**src/rtl/data_stack.sv**
```systemverilog
// data_stack: operand stack for the stack machine.
//
// TOS and NEXT live in dedicated registers that feed the ALU directly.
// Deeper entries spill into a register array (combinational read). Every
// op (push, pop, dup, ALU write-back) completes in a single clock.
//
// Optional feature macro: DATA_STACK_GUARD_EN
//   defined   : overflowing/underflowing ops are suppressed and raise sticky
//               o_overflow / o_underflow flags (cleared only by reset).
//   undefined : no checking, flags tied to 0, counters wrap.
//
// Ports:
//   clk         rising-edge clock
//   rst_n       asynchronous active-low reset
//   op          3'b000 NOP, 001 PUSH, 010 POP, 011 ALU_KEEP, 100 ALU_POP,
//               101 DUP, 110/111 NOP
//   din         word to push
//   alu_tos     ALU o_tos result (sampled with ALU_KEEP / ALU_POP)
//   alu_next    ALU o_next result (sampled with ALU_KEEP)
//   o_tos       top-of-stack register
//   o_next      next-on-stack register
//   o_depth     number of valid items, 0..DEPTH+2
//   o_empty     o_depth == 0
//   o_full      o_depth == DEPTH+2
//   o_overflow  sticky overflow flag
//   o_underflow sticky underflow flag
module data_stack #(
  parameter int WIDTH = 16,
  parameter int DEPTH = 16
) (
  input  logic                         clk,
  input  logic                         rst_n,
  input  logic [2:0]                   op,
  input  logic [WIDTH-1:0]             din,
  input  logic [WIDTH-1:0]             alu_tos,
  input  logic [WIDTH-1:0]             alu_next,
  output logic [WIDTH-1:0]             o_tos,
  output logic [WIDTH-1:0]             o_next,
  output logic [$clog2(DEPTH+3)-1:0]   o_depth,
  output logic                         o_empty,
  output logic                         o_full,
  output logic                         o_overflow,
  output logic                         o_underflow
);

  localparam int CW = $clog2(DEPTH+3);
  localparam int SW = $clog2(DEPTH+1);
  localparam int AW = (DEPTH > 1) ? $clog2(DEPTH) : 1;

  localparam logic [CW-1:0] CNT_FULL = CW'(DEPTH+2);
  localparam logic [SW-1:0] SP_LIMIT = SW'(DEPTH);

  localparam logic [2:0] OP_PUSH     = 3'b001;
  localparam logic [2:0] OP_POP      = 3'b010;
  localparam logic [2:0] OP_ALU_KEEP = 3'b011;
  localparam logic [2:0] OP_ALU_POP  = 3'b100;
  localparam logic [2:0] OP_DUP      = 3'b101;

  logic [WIDTH-1:0] tos_q, tos_d;
  logic [WIDTH-1:0] next_q, next_d;
  logic [SW-1:0]    sp_q, sp_d;
  logic [CW-1:0]    count_q, count_d;

  logic [WIDTH-1:0] mem [DEPTH];

  logic             spill_en;
  logic [SW-1:0]    sp_dec;
  logic [WIDTH-1:0] refill_val;
  logic             block;

  // Word that moves up into NEXT when the stack shrinks. An empty spill
  // store yields 0 so a vacated NEXT never exposes a stale entry.
  assign sp_dec     = sp_q - SW'(1);
  assign refill_val = ((sp_q != '0) && (sp_dec < SP_LIMIT)) ? mem[AW'(sp_dec)] : '0;

`ifdef DATA_STACK_GUARD_EN
  logic ovf_req, unf_req;
  logic ovf_q, unf_q;

  assign ovf_req = ((op == OP_PUSH) || (op == OP_DUP)) && (count_q == CNT_FULL);
  assign unf_req = (((op == OP_POP) || (op == OP_DUP)) && (count_q == '0)) ||
                   (((op == OP_ALU_KEEP) || (op == OP_ALU_POP)) && (count_q < CW'(2)));
  assign block   = ovf_req || unf_req;

  always_ff @(posedge clk or negedge rst_n) begin
    if (!rst_n) begin
      ovf_q <= 1'b0;
      unf_q <= 1'b0;
    end else begin
      if (ovf_req) ovf_q <= 1'b1;
      if (unf_req) unf_q <= 1'b1;
    end
  end

  assign o_overflow  = ovf_q;
  assign o_underflow = unf_q;
`else
  assign block       = 1'b0;
  assign o_overflow  = 1'b0;
  assign o_underflow = 1'b0;
`endif

  always_comb begin
    tos_d    = tos_q;
    next_d   = next_q;
    sp_d     = sp_q;
    count_d  = count_q;
    spill_en = 1'b0;
    if (!block) begin
      case (op)
        OP_PUSH, OP_DUP: begin
          // With fewer than two items NEXT is empty, so TOS just slides
          // down into it and the spill store is left alone.
          if (count_q >= CW'(2)) begin
            spill_en = (sp_q < SP_LIMIT);
            sp_d     = sp_q + SW'(1);
          end
          next_d  = tos_q;
          tos_d   = (op == OP_DUP) ? tos_q : din;
          count_d = count_q + CW'(1);
        end
        OP_POP: begin
          tos_d   = next_q;
          next_d  = refill_val;
          if (sp_q != '0) sp_d = sp_dec;
          count_d = count_q - CW'(1);
        end
        OP_ALU_KEEP: begin
          tos_d  = alu_tos;
          next_d = alu_next;
        end
        OP_ALU_POP: begin
          tos_d   = alu_tos;
          next_d  = refill_val;
          if (sp_q != '0) sp_d = sp_dec;
          count_d = count_q - CW'(1);
        end
        default: ;
      endcase
    end
  end

  always_ff @(posedge clk or negedge rst_n) begin
    if (!rst_n) begin
      tos_q   <= '0;
      next_q  <= '0;
      sp_q    <= '0;
      count_q <= '0;
    end else begin
      tos_q   <= tos_d;
      next_q  <= next_d;
      sp_q    <= sp_d;
      count_q <= count_d;
    end
  end

  // Spill store has no reset; entries above sp are never read back.
  always_ff @(posedge clk) begin
    if (spill_en && rst_n) mem[AW'(sp_q)] <= next_q;
  end

  assign o_tos   = tos_q;
  assign o_next  = next_q;
  assign o_depth = count_q;
  assign o_empty = (count_q == '0);
  assign o_full  = (count_q == CNT_FULL);

endmodule

```
**config.mk**
```make
export PLATFORM = asap7
export DESIGN_NAME = data_stack
export DESIGN_NICKNAME = d
export VERILOG_FILES = /design/src/rtl/data_stack.sv
export SDC_FILE = /design/constraint.sdc
export NUM_CORES = 1
export LEC_CHECK = 0
export BUFFER_PORTS_ARGS = -buffer_cell BUFx4_ASAP7_75t_R
export CORE_UTILIZATION = 55
export CORNER = BC
export CTS_BUF_LIST = BUFx2_ASAP7_75t_R
export DETAILED_ROUTE_END_ITERATION = 10
export PLACE_DENSITY = 0.75
export SKIP_CTS_REPAIR_TIMING = 1
export SYNTH_ARGS = -nofsm -noshare
export SYNTH_HDL_FRONTEND = slang
export SYNTH_SLANG_ARGS = --single-unit
export TNS_END_PERCENT = 30
```
**constraint.sdc**
```tcl
# times in ps, capacitances in fF
create_clock -name clk -period 650 [get_ports clk]
set_input_delay 0 -clock clk [delete_from_list [all_inputs] [get_ports clk]]
set_output_delay 0 -clock clk [all_outputs]
set_load 1 [all_outputs]
```
== After elaboration in Yosys (flattened, before gate mapping) ==
Memories as Yosys holds them, arrays and structs flattened.
Index checks and enable logic that the tools add are counted.

* RAM bits: 256
* Flip-flop bits (word level): 42
* Input bits: 53
* Logic and storage cells: 45
* Memories kept: 1

* Reduce and logical (&&, ||, !) cells: 12
* Eq/ne operators: 9
* Add/sub/neg operators: 4
* Multiplexer cells: 12
* Order comparisons: 3

{| class="wikitable"
|+ Memory list
! memory !! words !! bits a word !! read ports !! clocked after Yosys merged registers in !! write ports !! line !! RTL
|-
| mem || 16 || 16 || 1 || 0 || 1 || 64 || <nowiki>logic [WIDTH-1:0] mem [DEPTH];</nowiki>
|}

{| class="wikitable"
|+ Operators with widths
! kind !! count
|-
| case mux 16 bit (3 select lines) || 2
|-
| 2-to-1 mux 16 bit || 2
|-
| case mux 5 bit (2 select lines) || 2
|-
| adder 5 x 1 -> 5 bit (second input constant) || 2
|-
| < comparator 5 bit (second input constant) || 2
|-
| 2-to-1 mux 5 bit || 2
|-
| subtractor 5 x 1 -> 5 bit (second input constant) || 2
|-
| == test 3 x 2 -> 1 bit (second input constant) || 2
|-
| == test 3 bit (second input constant) || 2
|-
| nonzero test 3 bit || 2
|-
| OR reduction 2 bit || 3
|-
| == test 5 bit (second input constant) || 1
|-
| greater-or-equal comparator 5 x 2 -> 1 bit (second input constant) || 1
|-
| zero test 5 bit || 1
|-
| nonzero test 5 bit || 1
|-
| 2-to-1 mux 1 bit || 4
|-
| != test 2 bit (second input constant) || 2
|-
| == test 3 x 1 -> 1 bit (second input constant) || 1
|-
| AND reduction 3 bit || 1
|-
| logical AND 1 bit || 2
|-
| != test 2 x 1 -> 1 bit (second input constant) || 1
|-
| AND reduction 2 bit || 1
|-
| nonzero test 2 bit || 1
|}

== Logic depth before layout (Yosys ltp) ==
Gate-level depths: netlist of run 1.

* Word-level depth: 6
* Mapped depth: 9
* Gate-level depth less buffers: 8

== Worst setup path before layout of run 1 ==
No wires, ideal clock.

* Path kind: register to register
* Start point: register count_q[2], in the netlist o_depth[2]
* End point: memory mem[11][11]
* Period minus slack after synthesis: 220.3 ps
* Buffers on the path: 2
* Arrival: 205.3 ps
* Stages on the path, launching flop included: 9
* Setup slack: 429.7 ps
* Cells stage by stage: DFFASRHQNx1 -> BUFx6f -> AND4x2 -> OR4x2 -> NOR3x2 -> NAND2x1 -> BUFx3 -> NAND2x1 -> OA21x2

* Cells in the longest elaborated chain, start to end: 6

{| class="wikitable"
|+ Ends and longest elaborated chain
! what !! line !! RTL
|-
| from (decl) || 62 || <nowiki>logic [CW-1:0] count_q, count_d;</nowiki>
|-
| from (signal assigned) || 153 || <nowiki>count_q <= count_d;</nowiki>
|-
| greater-or-equal comparator 5 x 2 -> 1 bit || 114 || <nowiki>if (count_q >= CW'(2)) begin</nowiki>
|-
| 2-to-1 mux 1 bit || 114 ||
|-
| 2-to-1 mux 1 bit || 110 || <nowiki>case (op)</nowiki>
|-
| logical AND 1 bit || 159 || <nowiki>if (spill_en && rst_n) mem[AW'(sp_q)] <= next_q;</nowiki>
|-
| 2-to-1 mux 1 bit || 159 ||
|-
| 2-to-1 mux 1 bit (not written as such) || 159 ||
|-
| to (decl) || 64 ||
|}

No other way between the ends.

== Worst setup path in the final report of run 1 ==
* Start point: register sp_q[1]
* End point: memory mem[3][7]

* Cells in the longest elaborated chain, start to end: 6

{| class="wikitable"
|+ Ends and longest elaborated chain
! what !! line !! RTL
|-
| from (decl) || 61 || <nowiki>logic [SW-1:0] sp_q, sp_d;</nowiki>
|-
| from (signal assigned) || 152 || <nowiki>sp_q <= sp_d;</nowiki>
|-
| < comparator 5 bit || 115 || <nowiki>spill_en = (sp_q < SP_LIMIT);</nowiki>
|-
| 2-to-1 mux 1 bit || 114 ||
|-
| 2-to-1 mux 1 bit || 110 ||
|-
| logical AND 1 bit || 159 ||
|-
| 2-to-1 mux 1 bit || 159 ||
|-
| 2-to-1 mux 1 bit (not written as such) || 159 ||
|}

Several ways; a longest one is shown, not always the timed one.

==> results of run 1 <==
-- worst max path at each step --
stage	cells after the start	start	slack, ps	end
final	5	sp_q[1]	193	mem[3][7]
after global placement	3	sp_q[1]	230	mem[11][5]
after global routing	3	sp_q[1]	193	mem[7][2]
after floorplan	8	o_depth[2]	430	mem[11][11]
after CTS	3	sp_q[1]	219	mem[11][10]
after detailed placement	3	sp_q[1]	222	mem[11][10]
-- flip-flops by register name, summed over array words and instances, names as in the netlist --
register,flops
mem,256
o_next,16
o_depth,5
o_tos,16
sp_q,5
-- report_power, final --
group | internal, W | switching [W] | leakage, nW | total (W)
logic | 0.000896 | 0.000826 | 107 | 0.00172
clock network | 0.000163 | 0.000255 | 3.71 | 0.000418
registers | 0.00116 | 0.000214 | 41.7 | 0.00137
-- metrics by stage --
| step | worst slack [ps] | instances | power, W | cell area, um^2 | hold slack (ps) |
|---|---|---|---|---|---|
| after floorplan | 429.7 | 1729 | 0.002854 | 218.0 | -16.90 |
| after global placement | 229.8 | 1825 | 0.003030 | 220.7 | 16.71 |
| after detailed placement | 221.9 | 1825 | 0.003044 | 220.7 | 16.61 |
| after CTS | 219.4 | 1910 | 0.003437 | 226.9 | -68.21 |
| after global routing | 192.7 | 2113 | 0.003614 | 241.7 | -0.3884 |
| final | 192.8 | 2113 | 0.003513 | 241.7 | 6.610 |
-- routing by layer --
metal,vias to the layer above,GRT usage,part of all wire
M1,6177,-,-
M2,8905,0.2902,0.34
M3,1263,0.2426,0.49
M4,236,0.02625,0.12
M5,0,0.03317,0.045
M6,0,0,0
M7,-,0,0
-- layout make-up --
cell class	instances	area share
repair buffers	302	0.1028
well taps	146	0.01762
tie cells	44	0.007964
clock inverters	5	0.001448
multi-input cells	1061	0.4391
clock buffers	80	0.02413
inverters	177	0.03216
flip-flops and latches	298	0.3748
-- cell usage in the layout (no fill, tap or decap), drive strengths merged, types with 7 or more instances in the layout --
cell type	synthesis	routed
AOI21	48	48
BUF	149	382
AND2	7	7
NOR2	23	23
OA21	244	244
AO221	32	32
INV	177	182
DFFASRHQN	42	42
OA211	128	128
AO22	16	16
AND3	84	84
OR3	68	68
TIEHI	1	42
AO21	118	118
XNOR2	15	15
NAND2	262	262
DFFHQN	256	256
-- kinds of logic after synthesis --
| group | count (synthesis) | share of synthesized area |
|---|---|---|
| AO/OA/AOI/OAI | 586 | 0.2892 |
| XOR/XNOR | 16 | 0.01187 |
| adder cells (fa/ha/maj) | 1 | 0.0009443 |
| buffers and inverters | 326 | 0.08998 |
| flip-flops | 298 | 0.4190 |
| other | 2 | 0.0004047 |
| AND/OR/NAND/NOR | 458 | 0.1886 |
-- worst reg2reg max path, delay by kind of cell (launching register included) --
family,cells,stage delay (ps)
and+or+nand+nor,3,284
DFF,1,115
buffers and inverters,1,25
AOI/OAI and AO/OA,1,20
==> impl_metrics.tcl, run 1 <==
set metrics [dict create \
    grt_pass1_vias 13870 \
    drt_iter0_drc 393 \
    drt_wl_total_um 5283 \
    start_util 0.5549 \
    final_hold_viol_count 0 \
    drcViolationCount 0 \
    arrival_ps 522 \
    hold_start "alu_tos[3]" \
    synth-main-ff-cell "DFFHQNx1" \
    cts_tree "built" \
    die_w_um 21.82 \
    max_stage_delay_ps 115 \
    synth_cell_type_count 34 \
    hold_end "o_tos[3]" \
    critPathLaunchType "flop" \
    crit_chain "NOR2x1 > INVx1 > OR3x1 > NAND2x1 > OA21x2" \
    synthTopCellsByCount "NAND2x1, DFFHQNx1, OA21x2" \
    slew_viol_final 0 \
    worstRegToRegCells 5 \
    status "completed" \
    cts_sinks 298 \
    port_buffers 91 \
    yosys_warnings 1 \
    ys_seq_elements 298 \
    synth.cell_area_um2 216.2 \
    grt_usage 0.1213 \
    crit_family "simple AND/OR/NAND/NOR gates" \
    fp.dieH_um 21.82 \
    required_ps 715 \
    viasPerCell 7.847 \
    maxCapViolCount 0 \
    critPathKind "reg2reg" \
    tightest_slew_ps 253.6 \
    core_area_um2 389.5 \
    wl_m2_um 1815 \
    nets 1989 \
    fin_tns_setup_ps 0 \
    vdd_drop_max_uv 5688 \
    synth.most_common_cell "NAND2x1" \
    synth_area_leaders "DFFHQNx1, OA21x2, NAND2x1" \
    drtPass1Iterations 4 \
    clockBufferDepth 3 \
    dieArea_um2 476.3 \
    wl_m4_um 648 \
    antenna_cells 0 \
    fin_util 0.6204 \
    cts_root_buffer "BUFx2" \
    post-route-min-period_ps 457.2 \
    period_share 0.7033 \
    num_vias 16580 \
    timing.rr.end "mem[3][7]" \
    reg2reg_from "sp_q[1]" \
    dpl.hpwl_um 2982 \
    worst_setup_hold_path_clk_slew_ps 21 \
    area_delta_synth_final_pct 11.80 \
    dr_wl_m3_um 2582 \
    seq_area_um2 90.57 \
    setup_viol 0 \
    ys_seq_area_frac 0.4190 \
    max_freq_mhz 2187 \
    power.density_nw_per_um2 14540 \
    fp-row-count 73 \
    gp_congestion 0.5733 \
    grt_pass1_wl_um 7456 \
    synthArstFlopShare 0.1409 \
    clock_skew_ps 8.577 \
    synth_top_area_cell "DFFHQNx1" \
    crit_path_end_kind "flop" \
    hp-class "in2reg" \
    clk_latency_ps 80 \
    multi_input_area_um2 106.1 \
    grt_overflow 0 \
    max_slew_margin 0.2076 \
    postSynthCellCount 1687 \
    nFillCells 1967 \
    drive_above_1_share 0.4047 \
    grt_max_degree 94 \
    wl_per_cell_um 2.500 \
    cts_max_level 2 \
    cellLeakagePower_nw 152.6 \
    crit_fanout 32 \
    numCtsBuffers 51 \
    worst_path_max_delay_cell "DFFASRHQNx1" \
    ant_nets 0 \
    io_pins 94 \
    netlist.area_leader.share 0.3453 \
    avgSynthCellArea_um2 0.1281 \
    critPathBufInv 1 \
    rsz0062_at_grt "no" \
    min_path_cells 7 \
    rrSetupSlack_ps 193 \
]
Power figures use the tool's default switching activity.
==> run 2, diff against run 1 <==
--- a/config.mk
+++ b/config.mk
@@ -5,6 +5,7 @@
 export SDC_FILE = /design/constraint.sdc
 export NUM_CORES = 1
 export LEC_CHECK = 0
+export ABC_AREA = 1
 export BUFFER_PORTS_ARGS = -buffer_cell BUFx4_ASAP7_75t_R
 export CORE_UTILIZATION = 55
 export CORNER = BC
==> constraint.sdc (replaced) <==
# times in ps, capacitances in fF
create_clock -name clk -period 470 [get_ports clk]
set_input_delay 0 -clock clk [delete_from_list [all_inputs] [get_ports clk]]
set_output_delay 0 -clock clk [all_outputs]
set_load 1 [all_outputs]
==> run 2 against run 1 <==
Compared with the run above:
- hold slack better by 3.0 ps
- synthesized cell count is 15% higher
- setup slack worse by 96 ps
- critical path type unchanged
- largest cell class unchanged
==> impl_metrics.tcl, run 2 <==
set metrics [dict create \
    drtPass1Iterations 4 \
    yosys_warnings 1 \
    tightest_slew_ps 181.6 \
    vdd_drop_max_uv 7421 \
    crit_fanout 33 \
    internal-power_w 0.002491 \
    cts_sinks 298 \
    pwr-share-comb 0.464 \
    timing.hold.ws_ps 9.652 \
    synth_cell_type_count 32 \
    required_ps 531 \
    rsz0062_at_grt "no" \
    status "completed" \
    synth.cell_area_um2 239.7 \
    clock_skew_ps 9.235 \
    fin_util 0.6214 \
    postSynthCellCount 1932 \
    critPathLaunchType "flop" \
    synth_area_leaders "DFFHQNx1, NAND2x1, OAI21x1" \
    grt_pass1_vias 14300 \
    area_delta_synth_final_pct 12.32 \
    core_area_um2 433.3 \
    grt_overflow 0 \
    timing.final.ws_setup_ps 96.37 \
    max_stage_delay_ps 75 \
    max_freq_mhz 2676 \
    synth-main-ff-cell "DFFHQNx1" \
    ys_seq_area_frac 0.3778 \
    worst_setup_hold_path_clk_slew_ps 20 \
    gp_congestion 0.5878 \
    largest_reg_flops 256 \
    placed_cell_area_um2 246.2 \
    slew_viol_final 0 \
    synthArstFlopShare 0.1409 \
    fp-row-count 77 \
    design_area_um2 269.3 \
    fp.dieH_um 22.88 \
    crit_chain "BUFx3 > NAND2x2 > XOR2x2 > INVx3 > OAI21x1 > AOI21x1 > OAI21x1 > AOI21x1 > BUFx2" \
    power.density_nw_per_um2 16740 \
    viasPerCell 7.061 \
    fin_tns_setup_ps 0 \
    die_w_um 22.88 \
    synthTopCellsByCount "NAND2x1, OAI21x1, INVx1" \
    cellLeakagePower_nw 161.1 \
    nets 2290 \
    grt_max_degree 49 \
    ys_seq_elements 298 \
    start_util 0.5532 \
    worst_path_max_delay_cell "DFFASRHQNx1" \
    p_sw_w 0.002016 \
    drcViolationCount 0 \
    critPathBufInv 3 \
    drt_iter0_drc 311 \
    synth_top_area_cell "DFFHQNx1" \
    drt_wl_total_um 5316 \
    crit_family "buffers and inverters" \
    num_vias 17110 \
    place_ws_ps 120.9 \
    switching_share 0.4473 \
    avgSynthCellArea_um2 0.1241 \
    antenna_cells 0 \
    dpl.hpwl_um 3271 \
    period_share 0.7949 \
    drive_above_1_share 0.2160 \
    crit_path_end_kind "flop" \
    cts_root_buffer "BUFx2" \
    max_slew_margin 0.4324 \
    grt_usage 0.1116 \
    cts_tree "built" \
    port_buffers 91 \
    arrival_ps 435 \
    wl_per_cell_um 2.194 \
    nFillCells 2130 \
    ant_nets 0 \
    numCtsBuffers 51 \
    final_hold_viol_count 0 \
    maxCapViolCount 0 \
    clockBufferDepth 3 \
    post-route-min-period_ps 373.6 \
    synth.most_common_cell "NAND2x1" \
    critPathKind "reg2reg" \
    dieArea_um2 523.4 \
    power_frac_seq 0.407 \
    final_common_cell "NAND2x1" \
    cts_max_level 2 \
    setup_viol 0 \
    clkPwrFrac 0.129 \
    hp-class "in2reg" \
    clk_latency_ps 77 \
    netlist.area_leader.share 0.3114 \
    io_pins 94 \
    mostFrequentLayoutCells "NAND2x1, OAI21x1, BUFx2, INVx1, DFFHQNx1" \
    grt_pass1_wl_um 7536 \
    regMostFlops "mem" \
]
run 2: cell count changes after synthesis, moves of 32 or more:
cell,delta
OA21x2,-241
NAND3x1,+48
OAI21x1,+339
AND3x1,-58
AO21x1,-45
OA211x2,-128
AO221x1,-32
INVx1,+108
OR3x1,-68
NAND2x1,+292
run 2: final timing paths:
path	from	to	slack [ps]	cells after the start
max in group asynchronous	rst_n	o_next[15]	409	6
min in group asynchronous	rst_n	o_tos[10]	12	6
min	alu_next[0]	o_next[0]	10	8
max	sp_q[1]	o_next[6]	96	9
max reg2reg	sp_q[1]	o_next[6]	96	9
min reg2reg	mem[0][9]	mem[0][9]	45	2
run 2: worst register-to-register path, delay by kind of cell (launching register included):
| family | cells | stage delay [ps] |
|---|---|---|
| flip-flops | 1 | 75 |
| AND/OR/NAND/NOR | 1 | 50 |
| AO/OA/AOI/OAI | 4 | 93 |
| XOR/XNOR | 1 | 43 |
| buffers and inverters | 3 | 99 |
run 2: power groups by stage:
| stage | Combinational [W] | Clock, W | Sequential (W) |
|---|---|---|---|
| after floorplan | 0.00196 | 0 | 0.00168 |
| after global placement | 0.00197 | 0 | 0.00187 |
| after detailed placement | 0.00199 | 0 | 0.00187 |
| after CTS | 0.00200 | 0.000586 | 0.00183 |
| after global routing | 0.00218 | 0.000620 | 0.00185 |
| final | 0.00209 | 0.000582 | 0.00183 |
run 2: area by class of cell:
cell class	count	area (um^2)	area share
well taps	154	4.491	0.01668
tie cells	44	1.925	0.007148
multi-input cells	1202	124.6	0.4626
inverters	292	12.96	0.04814
repair buffers	347	28.49	0.1058
flip-flops and latches	298	90.57	0.3364
clock buffers	85	6.197	0.02301
clock inverters	1	0.05832	0.0002166
run 2: stage by stage:
step,cells,total power [W]
floorplan,1974,0.003638
global placement,2106,0.003840
detailed placement,2106,0.003860
CTS,2192,0.004413
global route,2423,0.004652
finish,2423,0.004507
run 2: metal layers:
layer | part of all wire | routed length (um) | track usage
M7 | 0 | 0 | 0
M6 | 0 | 0 | 0
M5 | 0.031 | 164 | 0.02077
M4 | 0.12 | 621 | 0.03667
M3 | 0.48 | 2535 | 0.2182
M2 | 0.38 | 1995 | 0.2705
run 2: cell families (layout without fill, tap and decap cells):
family	count (synthesis)	after routing	synth area share
adder cells (fa/ha/maj)	1	1	0.0008515
flip-flops	298	298	0.3778
buffers and inverters	430	725	0.1029
AND/OR/NAND/NOR	695	695	0.2711
XOR/XNOR	11	11	0.007359
AO/OA/AOI/OAI	495	495	0.2396
other	2	44	0.0003649
==> run 3, diff against run 2 <==
--- a/config.mk
+++ b/config.mk
@@ -11,7 +11,7 @@
 export CORNER = BC
 export CTS_BUF_LIST = BUFx2_ASAP7_75t_R
 export DETAILED_ROUTE_END_ITERATION = 10
-export PLACE_DENSITY = 0.75
+export PLACE_DENSITY = 0.78
 export SKIP_CTS_REPAIR_TIMING = 1
 export SYNTH_ARGS = -nofsm -noshare
 export SYNTH_HDL_FRONTEND = slang
==> constraint.sdc (replaced) <==
# times in ps, capacitances in fF
create_clock -name clk -period 319 [get_ports clk]
set_input_delay 0 -clock clk [delete_from_list [all_inputs] [get_ports clk]]
set_output_delay 0 -clock clk [all_outputs]
set_load 1 [all_outputs]
==> run 3 against run 2 <==
Compared with the run above:
- non-clock buffer count is 41 higher
- hold slack better by 0.39 ps
- setup slack worse by 84 ps
- clock skew is 0.18 ps lower
- utilization is 0.78 points higher
- die area stayed put
- clock power is 44% higher
- combinational power is 59% higher
- critical path type unchanged
- routed wire length is 0.28% lower
==> impl_metrics.tcl, run 3 (synthesis gave the netlist of run 2 again) <==
set metrics [dict create \
    status "completed" \
    use_m2 0.2658 \
    drive_above_1_share 0.2289 \
    mostFrequentLayoutCells "NAND2x1, OAI21x1, BUFx2, INVx1, DFFHQNx1" \
    io_pins 94 \
    final_hold_viol_count 0 \
    hp-class "in2reg" \
    power_frac_seq 0.376 \
    vdd_drop_max_uv 12770 \
    ant_nets 0 \
    grt-busiest-layer "M2" \
    fp-row-count 77 \
    required_ps 382 \
    worstRegToRegCells 8 \
    area_delta_synth_final_pct 13.73 \
    grt_max_degree 69 \
    tightest_slew_ps 159.3 \
    p_sw_w 0.002995 \
    arrival_ps 369 \
    post-route-min-period_ps 306.5 \
    largest_reg_flops 256 \
    clockBufferDepth 3 \
    drt_iter0_drc 192 \
    power.density_nw_per_um2 24530 \
    globalRoutem4Util 0.03066 \
    place_ws_ps 31.93 \
    fin_tns_setup_ps 0 \
    cts_sinks 298 \
    clkPwrFrac 0.125 \
    internal-power_w 0.003693 \
    num_vias 17450 \
    cts_root_buffer "BUFx2" \
    maxCapViolCount 0 \
    dpl.hpwl_um 3283 \
    fp.dieH_um 22.88 \
    min_path_cells 9 \
    m3_usage 0.2154 \
    pwr-share-comb 0.498 \
    switching_share 0.4478 \
    drcViolationCount 0 \
    cellLeakagePower_nw 164.6 \
    final_common_cell "NAND2x1" \
    drtPass1Iterations 4 \
    crit_path_end_kind "flop" \
    cts_max_level 2 \
    clk_latency_ps 79 \
    power_w 0.006689 \
    grt_pass1_wl_um 7413 \
    start_util 0.5532 \
    crit_fanout 17 \
    critPathKind "reg2reg" \
    cts_tree "built" \
    dieArea_um2 523.4 \
    grt_overflow 0 \
    timing.final.ws_setup_ps 12.49 \
    drt_wl_total_um 5301 \
    port_buffers 91 \
    rsz0062_at_grt "no" \
    max_slew_margin 0.5023 \
    clock_skew_ps 9.057 \
    fin_cells 2461 \
    grt_usage 0.1085 \
    slew_viol_final 0 \
    dp.cells 2141 \
    nFillCells 2043 \
    nets 2331 \
    wl_per_cell_um 2.154 \
    numCtsBuffers 51 \
    critPathLaunchType "flop" \
    gp_congestion 0.5743 \
    period_share 0.9608 \
    die_w_um 22.88 \
    core_area_um2 433.3 \
    regMostFlops "mem" \
    antenna_cells 0 \
    grt_pass1_vias 14460 \
    viasPerCell 7.089 \
    max_freq_mhz 3263 \
    setup_viol 0 \
    worst_setup_hold_path_clk_slew_ps 20 \
]
==> run 3: cell types whose count changed in the layout (fill, tap and decap cells not counted) <==
| cell | delta |
|---|---|
| BUFx3 | +33 |
| INVx3 | +1 |
| INVx2 | +3 |
| INVx4 | +1 |
| BUFx2 | -2 |
| BUFx6f | +2 |
==> run 3: worst paths after layout <==
path	end	slack, ps	from
worst max-delay path	o_next[11]	12	sp_q[1]
worst min-delay path	o_tos[15]	10	alu_tos[15]
worst max register to register	o_next[11]	12	sp_q[1]
worst min register to register	mem[0][8]	46	mem[0][8]
max in group asynchronous	sp_q[1]	263	rst_n
min in group asynchronous	o_tos[10]	14	rst_n
==> run 3: stage by stage <==
stage | hold slack [ps] | utilization | instance area, um^2
after floorplan | -16.90 | - | 241.6
after global placement | 24.89 | 0.5754 | 249.3
after detailed placement | 25.81 | 0.5754 | 249.3
after CTS | -62.04 | 0.5893 | 255.4
after global routing | 3.201 | 0.6291 | 272.6
final | 10.04 | 0.6291 | 272.6
==> run 3: critical path, stage by stage, from the launching register on <==
cell	delay [ps]
DFFASRHQNx1	79
AND2x4	39
AO21x1	27
NAND2x2	41
INVx3	43
AOI21x1	20
OAI21x1	10
AOI21x1	10
BUFx2	14
==> run 3: power groups by stage <==
stage	logic [W]	clock network (W)	registers, W
2_1_floorplan	0.00289	0	0.00248
3_5_place_dp	0.00318	0	0.00257
5_1_grt	0.00347	0.000894	0.00254
4_1_cts	0.00319	0.000842	0.00251
3_3_place_gp	0.00315	0	0.00257
6_report	0.00333	0.000837	0.00252
==> run 3: per-layer routing <==
layer  wire [um]  share of wire  vias up
M1             -              -     6658
M2          1952           0.37     9496
M3          2581           0.49     1152
M4           640           0.12      133
M5           122          0.023        4
M6             0              0        2
M7             3        0.00057        -
==> run 3: final cells by class <==
type	count	area, um^2	share of cell area
clock buffers	77	5.613	0.02059
clock inverters	6	0.3937	0.001444
inverters	292	12.96	0.04754
multi-input cells	1202	124.6	0.4569
flip-flops and latches	298	90.57	0.3322
well taps	154	4.491	0.01647
tie cells	44	1.925	0.007059
repair buffers	388	32.11	0.1178
